<file path="config.mk">
export PLATFORM = ihp-sg13g2
export DESIGN_NAME = elastic_pipe_buffer
export DESIGN_NICKNAME = d
export VERILOG_FILES = /design/src/rtl/elastic_pipe_buffer.sv
export SDC_FILE = /design/constraint.sdc
export NUM_CORES = 1
export LEC_CHECK = 0
export ABC_AREA = 1
export BUFFER_PORTS_ARGS = -buffer_cell sg13g2_buf_2
export CELL_PAD_IN_SITES_DETAIL_PLACEMENT = 0
export CELL_PAD_IN_SITES_GLOBAL_PLACEMENT = 2
export CORE_UTILIZATION = 32
export CTS_BUF_LIST = sg13g2_buf_16
export CTS_CLUSTER_SIZE = 5
export DETAILED_ROUTE_END_ITERATION = 10
export PLACE_DENSITY_LB_ADDON = 0.1
export SYNTH_ARGS = -nofsm -noshare
export SYNTH_HDL_FRONTEND = slang
export SYNTH_SLANG_ARGS = --single-unit
</file>
<file path="constraint.sdc">
create_clock -name CLK -period 1 [get_ports CLK]
set_clock_uncertainty 0.05 [all_clocks]
set_input_delay 0.1 -clock CLK [delete_from_list [all_inputs] [get_ports CLK]]
set_output_delay 0.1 -clock CLK [all_outputs]
set_load 0.005 [all_outputs]
</file>
<file path="src/rtl/elastic_pipe_buffer.sv">
// Elastic chain of STAGES two-entry slots (main + skid) with valid/ready handshakes,
// synchronous squash and a registered occupancy count.
module elastic_pipe_buffer #(
  parameter  int WIDTH  = 32,
  parameter  int STAGES = 1,
  localparam int CW     = $clog2(2 * STAGES + 1)
) (
  input  logic                CLK,
  input  logic                RST_N,
  input  logic                FLUSH,
  input  logic                IN_VALID,
  output logic                IN_READY,
  input  logic [WIDTH-1:0]    IN_DATA,
  output logic                OUT_VALID,
  input  logic                OUT_READY,
  output logic [WIDTH-1:0]    OUT_DATA,
  output logic [CW-1:0]       COUNT,
  output logic [2*STAGES-1:0] dbg_state
);

  typedef enum logic [1:0] {
    S_EMPTY = 2'd0,
    S_ONE   = 2'd1,
    S_TWO   = 2'd2
  } slot_state_e;

  slot_state_e       state_q  [STAGES];
  slot_state_e       state_d  [STAGES];
  logic [WIDTH-1:0]  main_q   [STAGES];
  logic [WIDTH-1:0]  main_d   [STAGES];
  logic [WIDTH-1:0]  skid_q   [STAGES];
  logic [WIDTH-1:0]  skid_d   [STAGES];
  logic [WIDTH-1:0]  slot_din [STAGES];

  logic [STAGES-1:0] slot_valid;
  logic [STAGES-1:0] slot_ready;
  logic [STAGES-1:0] in_fire;
  logic [STAGES-1:0] out_fire;
  logic [CW-1:0]     count_q;

  // State register: async reset clears state and payload.
  always_ff @(posedge CLK or negedge RST_N) begin
    if (!RST_N) begin
      for (int i = 0; i < STAGES; i++) begin
        state_q[i] <= S_EMPTY;
        main_q[i]  <= '0;
        skid_q[i]  <= '0;
      end
    end else begin
      for (int i = 0; i < STAGES; i++) begin
        state_q[i] <= state_d[i];
        main_q[i]  <= main_d[i];
        skid_q[i]  <= skid_d[i];
      end
    end
  end

  always_ff @(posedge CLK or negedge RST_N) begin
    if (!RST_N) begin
      count_q <= '0;
    end else if (FLUSH) begin
      count_q <= '0;
    end else begin
      count_q <= count_q + CW'(in_fire[0]) - CW'(out_fire[STAGES-1]);
    end
  end

  // Slot-level decode: ready comes from the slot's own state only, so no
  // combinational ready path ever crosses a slot boundary.
  always_comb begin
    slot_valid = '0;
    slot_ready = '0;
    dbg_state  = '0;
    for (int i = 0; i < STAGES; i++) begin
      slot_valid[i]       = (state_q[i] != S_EMPTY);
      slot_ready[i]       = (state_q[i] != S_TWO);
      dbg_state[2*i +: 2] = state_q[i];
    end
  end

  // Handshake: a transfer happens on a rising edge where the producer's valid and
  // the consumer's ready are both high; valid never depends on ready, and FLUSH
  // masks the two chain endpoints so nothing enters or leaves while squashing.
  always_comb begin
    in_fire  = '0;
    out_fire = '0;
    in_fire[0] = IN_VALID & slot_ready[0] & ~FLUSH;
    for (int i = 1; i < STAGES; i++) begin
      in_fire[i] = slot_valid[i-1] & slot_ready[i];
    end
    for (int i = 0; i < STAGES - 1; i++) begin
      out_fire[i] = slot_valid[i] & slot_ready[i+1];
    end
    out_fire[STAGES-1] = slot_valid[STAGES-1] & OUT_READY & ~FLUSH;
  end

  always_comb begin
    slot_din[0] = IN_DATA;
    for (int i = 1; i < STAGES; i++) begin
      slot_din[i] = main_q[i-1];
    end
  end

  always_comb begin
    for (int i = 0; i < STAGES; i++) begin
      state_d[i] = state_q[i];
      main_d[i]  = main_q[i];
      skid_d[i]  = skid_q[i];
      case (state_q[i])
        S_EMPTY: begin
          if (in_fire[i]) begin
            state_d[i] = S_ONE;
            main_d[i]  = slot_din[i];
          end
        end
        S_ONE: begin
          if (in_fire[i] && !out_fire[i]) begin
            state_d[i] = S_TWO;
            skid_d[i]  = slot_din[i];
          end else if (!in_fire[i] && out_fire[i]) begin
            state_d[i] = S_EMPTY;
          end else if (in_fire[i] && out_fire[i]) begin
            main_d[i]  = slot_din[i];
          end
        end
        S_TWO: begin
          // The skid entry is older than anything upstream, so it moves up first.
          if (out_fire[i]) begin
            state_d[i] = S_ONE;
            main_d[i]  = skid_q[i];
          end
        end
        default: state_d[i] = S_EMPTY;
      endcase
      if (FLUSH) begin
        state_d[i] = S_EMPTY;
      end
    end
  end

  assign IN_READY  = slot_ready[0] & ~FLUSH;
  assign OUT_VALID = slot_valid[STAGES-1] & ~FLUSH;
  assign OUT_DATA  = main_q[STAGES-1];
  assign COUNT     = count_q;

endmodule
</file>
==> flow_summary.toml, run 1 <==
[power]
max-vdd-ir-drop_uv = 14300
internal_power_mw = 7.73
leakage_nw = 618
finalPower_mw = 9.49
pwr-share-comb_pct = 11.5
seqPwrFrac_pct = 51.5
clockPowerShare_pct = 37.0
power_density_nw_per_um2 = 1170
switching_share_pct = 18.6
p_switching_mw = 1.76

[timing]
period_share_pct = 105
setup_viol = 66
worst_slew_pin_slew_ns = 0.173
drv_slew = 0
clock.fmax_mhz = 953
min_period_ns = 1.05
setup_ws_ns = -0.0496
drv_fanout = 1
max_slew_margin_pct = 93.1
rsz0062_at_grt = "true"
hold_viol_final = 0

[yosys]
synth_area_per_cell_um2 = 16.0
synth_area_leaders = "dfrbpq_1 58%, o21ai_1 15%, nand2_1 14%"
synthSimpleGateAreaFrac_pct = 17.2
syn_area_um2 = 5710
synth_seq_cells = 68
synthCells = 356
synth_nets = 393
yosysWarnings = 1
synth_comb_area_leader = "simple AND/OR/NAND/NOR gates"
synth_top_area_share_pct = 58.3
ys_seq_area_share_pct = 58.3
yosysTopAreaCell = "dfrbpq_1"
synth_compound_area_share_pct = 15.7
ys.flop_type = "dfrbpq_1"
synthMuxAreaShare_pct = 0
synth_cell_type_count = 19
synth_xor_area_share_pct = 0

[floorplan]
start_util_pct = 33.4
pin_count = 75
nWellTaps = 0
die-area_um2 = 28400
die_h_um = 169
row_count = 34
die_x_um = 169
core_um2 = 17100

[finish]
final_cell_mix = "101 x nand2_1, 97 x o21ai_1, 83 x buf_2, 66 x dfrbpq_1, 53 x inv_1"
final_nets = 548
n_fill_cell = 1028
layout_commonest_cell = "nand2_1"
layout-drive-gt1-share_pct = 29.2
regArea_um2 = 3330
multi_input_area_um2 = 1930
fin_cells = 524
final_core_util_pct = 47.7
antenna_cells = 0
area_delta_synth_final_pct = 42.6

[global_route]
grt_overflow_total = 0
grt_first_pass_wirelength_um = 18000
antenna_found_initial = 0
track_usage_pct = 5.59
grt_pass1_vias = 2915
grt_max_degree = 17

[worst_setup_path]
max_stage_delay_ns = 0.21
cp.required_ns = 1.03
cp_num_buf_inv = 3
cp.depth = 9
startpoint = "dbg_state[1]"
worstPathArrival_ns = 1.08
startpoint_type = "flip-flop"
cp_top_family = "simple AND/OR/NAND/NOR gates"
path_common_cell = "nand2_2"
critPathKind = "reg2reg"
worst-r2r-setup-slack_ns = -0.05
crit_fanout = 8
path_cells = "inv_4 -> nor2_2 -> nor3_2 -> nand2_2 -> nand2_2 -> nand2_2 -> buf_8 -> buf_8 -> o21ai_1"
r2r_start = "dbg_state[1]"
cp-end-kind = "flip-flop"
r2r_cells = 9
r2r-end = "OUT_DATA[14]"
crit_end = "OUT_DATA[14]"
crit_slowest_cell = "dfrbpq_2"

[clock_network]
htree_num_levels = 4
cts_inserted_buffers = 17
clock_path_buffers = 2
cts_tree = "done"
cts_root_buf = "buf_16"
clkSlewWorstSetupHoldPaths_ns = 0.02
clock_latency_ns = 0.21
clock-sinks = 68

[drt]
wl_per_cell_um = 21.5
first_pass_iters = 4
via_per_inst = 5.12
ant_nets = 0
wirelength_um = 11200
drt_iter0_drc = 92
drc_errors = 0
num_vias = 2683

[placement]
hpwl_um = 8720
placed_cells = 482
port_buffers = 74
gp_congestion = 0.490

[flow_run]
drv_cap = 0

[min_path]
hp-class = "in2reg"
hold_depth = 3

[run_status]
violations = "fanout limit, setup timing"
status = "complete, but fails checks"
-- worst register-to-register path, stage by stage, from the launching register on --
cell      delay (ns)
dfrbpq_2        0.21
inv_4           0.03
nor2_2          0.03
nor3_2          0.11
nand2_2         0.08
nand2_2         0.04
nand2_2         0.09
buf_8           0.11
buf_8           0.09
o21ai_1         0.09
-- per-stage QoR --
step	setup TNS, ns	instance area (µm²)	hold slack [ns]	setup slack [ns]
finish	-1.80	8140	0.0278	-0.0496
global placement	-1.97	6830	0.226	-0.0564
detailed placement	-3.97	6830	0.230	-0.0996
CTS	-2.95	7880	0.0112	-0.0766
global route	-7.61	8140	0.0185	-0.157
floorplan	0	5710	0.103	0.0344
-- routing by layer --
layer,wire [µm],vias up,track usage [%],share of wire (%)
Metal2,6110,1159,13.7,54
Metal1,-,1522,-,-
Metal5,0,-,0,0
Metal3,5140,2,9.11,46
Metal4,2,0,0,0.018
-- synthesized netlist by cell type (3+ instances only) --
cell type	count
buf_1	4
inv_1	38
buf_2	5
nand3_1	4
o21ai_1	97
buf_8	4
nor2_2	3
nand2_1	112
buf_4	8
dfrbpq_1	68
-- area by class of cell --
type | instances | area share (%)
flip-flops and latches | 68 | 41.0
multi-input cells | 228 | 23.8
repair buffers | 157 | 22.1
clock buffers | 17 | 9.47
inverters | 39 | 2.67
clock inverters | 15 | 1.00
-- worst min-delay path by stage --
stage / from / endpoint / slack, ns
2_1_floorplan: FLUSH / dbg_state[0] / 0.10
3_3_place_gp: OUT_DATA[6] / OUT_DATA[6] / 0.23
3_5_place_dp: OUT_DATA[27] / OUT_DATA[27] / 0.23
4_1_cts: IN_DATA[9] / skid_q[9] / 0.01
5_1_grt: IN_DATA[23] / skid_q[23] / 0.02
6_report: IN_DATA[23] / skid_q[23] / 0.03
-- sequential cells by signal (all words and copies together) (netlist names) --
name / flops
OUT_DATA: 32
skid_q: 32
dbg_state: 2
COUNT: 2
-- timing repair --
item                                    CTS  global route
gates resized for setup                  26            28
endpoints found under the setup margin   66            67
setup buffers                            10             2
pin swaps                                17            23
hold buffers                              0             0
-- power by group through the flow --
stage	Combinational, mW	Sequential [mW]	Clock [mW]
floorplan	0.492	4.86	0
global placement	0.989	4.91	0
detailed placement	1.00	4.92	0
CTS	1.06	4.90	3.58
global route	1.24	4.95	3.70
finish	1.09	4.89	3.52
-- kinds of logic (layout without fill, tap and decap cells) --
kind of cell / Yosys count / in the layout
and+or+nand+nor: 129 / 129
AOI/OAI and AO/OA: 99 / 99
DFF: 68 / 68
buffers and inverters: 60 / 228
Power figures use the tool's default switching activity.
==> run 2, diff against run 1 <==
--- a/config.mk
+++ b/config.mk
@@ -13,7 +13,7 @@
 export CTS_BUF_LIST = sg13g2_buf_16
 export CTS_CLUSTER_SIZE = 5
 export DETAILED_ROUTE_END_ITERATION = 10
-export PLACE_DENSITY_LB_ADDON = 0.1
+export PLACE_DENSITY = 0.87
 export SYNTH_ARGS = -nofsm -noshare
 export SYNTH_HDL_FRONTEND = slang
 export SYNTH_SLANG_ARGS = --single-unit
==> run 2 against run 1 <==
  * The flow still finishes with violations (fanout limit, setup timing)
  * Clock power about the same
  * Utilization rose by 1.9 points
  * Design area rose by 4.0%
  * Register-to-register slack got worse by 0.04 ns
  * Non-clock buffer count shrank 3
  * Global-route usage rose by 0.14 points
  * Sequential share of layout area shrank 1.6 points
==> flow_summary.toml, run 2 (synthesized netlist as in run 1, its figures left out) <==
[floorplan]
die_x_um = 169
row_count = 34
die-area_um2 = 28400
pin_count = 75
start_util_pct = 33.4
core_um2 = 17100
die_h_um = 169
nWellTaps = 0

[clock_network]
clkSlewWorstSetupHoldPaths_ns = 0.02
cts_tree = "done"
clock_path_buffers = 2
clock_latency_ns = 0.21
cts_inserted_buffers = 17
clock-sinks = 68
cts_root_buf = "buf_16"
htree_num_levels = 4

[finish]
antenna_cells = 0
fin_cells = 521
n_fill_cell = 1028
layout_commonest_cell = "o21ai_1"
final_cell_mix = "97 x o21ai_1, 92 x nand2_1, 82 x buf_2, 66 x dfrbpq_1, 51 x inv_1"
area_delta_synth_final_pct = 48.2
layout-drive-gt1-share_pct = 33.8
final_nets = 545

[worst_setup_path]
cp_num_buf_inv = 3
cp.required_ns = 1.04
critPathKind = "reg2reg"
worstPathArrival_ns = 1.13
max_stage_delay_ns = 0.22
crit_slowest_cell = "dfrbpq_2"
cp-end-kind = "flip-flop"
path_common_cell = "nand2_2"
path_cells = "inv_4 -> nor2_2 -> nor3_2 -> nand2_2 -> nand2_2 -> nand2_2 -> buf_8 -> buf_8 -> o21ai_1"
cp_top_family = "simple AND/OR/NAND/NOR gates"
crit_fanout = 7
startpoint_type = "flip-flop"

[min_path]
hp-class = "in2reg"

[drt]
wl_per_cell_um = 22.3
drc_errors = 0
via_per_inst = 5.35
first_pass_iters = 4
num_vias = 2787
wirelength_um = 11600
drt_iter0_drc = 97
ant_nets = 0

[timing]
rsz0062_at_grt = "true"
setup_ws_ns = -0.0916
max_slew_margin_pct = 90.9
min_period_ns = 1.09
drv_slew = 0
setup_viol = 66
drv_fanout = 1
clock.fmax_mhz = 916
worst_slew_pin_slew_ns = 0.227
hold-worst-slack_ns = 0.0295
period_share_pct = 109
hold_viol_final = 0

[power]
pwr-share-comb_pct = 12.3
p_switching_mw = 1.79
switching_share_pct = 18.7
power_density_nw_per_um2 = 1130
max-vdd-ir-drop_uv = 14700
leakage_nw = 606
seqPwrFrac_pct = 51.1
internal_power_mw = 7.78
clockPowerShare_pct = 36.6

[run_status]
violations = "fanout limit, setup timing"
status = "complete, but fails checks"

[global_route]
grt_first_pass_wirelength_um = 18200
track_usage_pct = 5.72
antenna_found_initial = 0
grt_max_degree = 17
grt_pass1_vias = 2924
grt_overflow_total = 0

[flow_run]
drv_cap = 0

[placement]
gp_congestion = 0.482
port_buffers = 74
hpwl_um = 8660
placed_cells = 482
==> run 2: stage by stage <==
step                total power, mW  setup WS (ns)  cell area (µm²)  setup TNS (ns)  util (%)
floorplan                      5.36         0.0344             5710               0         -
detailed placement             5.93         -0.126             6920           -5.83      40.5
CTS                            9.54        -0.0733             8120           -3.20      47.5
global placement               5.90        -0.0701             6920           -2.62      40.5
global route                   9.96         -0.174             8470           -9.04      49.5
finish                         9.58        -0.0916             8470           -3.96      49.5
==> run 2: metal layers <==
metal   share of wire, %  up-vias  wire (µm)  track usage, %
Metal1                 -     1517          -               -
Metal2                58     1243       6760            14.9
Metal3                41       27       4760            8.65
Metal4              0.78        0         90               0
Metal5                 0        -          0               0
==> run 2: cell type report <==
cell class,count,area [µm²],share of cell area (%)
clock inverters,15,81.6,0.964
inverters,39,221,2.61
multi-input cells,228,1990,23.5
repair buffers,154,2070,24.5
clock buffers,17,771,9.11
flip-flops and latches,68,3330,39.4
==> run 2: final timing paths <==
kind                                   start           end  slack [ns]  cells after the start
worst max-delay path            dbg_state[1]   OUT_DATA[5]       -0.09                      9
worst min register to register   OUT_DATA[8]   OUT_DATA[8]        0.23                      2
worst max register to register  dbg_state[1]   OUT_DATA[5]       -0.09                      9
worst min-delay path             IN_DATA[27]    skid_q[27]        0.03                      3
max in group asynchronous              RST_N  OUT_DATA[13]        0.47                      3
min in group asynchronous              RST_N    skid_q[29]        0.09                      2
==> run 2: worst min-delay path: cells and delay by family <==
family | cells | cell delay [ns]
buf+inv | 2 | 0.11
compound gates | 1 | 0.06
==> run 2: power by group through the flow <==
stage,combinational (mW),clock [mW],sequential [mW]
after floorplan,0.492,0,4.86
after global placement,0.996,0,4.90
after detailed placement,1.02,0,4.92
after CTS,1.09,3.56,4.89
after global routing,1.34,3.68,4.95
final,1.18,3.50,4.89
==> run 2: timing repair <==
item	CTS	global route
hold endpoints to repair	0	1
hold buffers	0	1
pin swaps	21	28
setup buffers	7	2
setup endpoints to repair	67	67
gates resized for setup	34	43
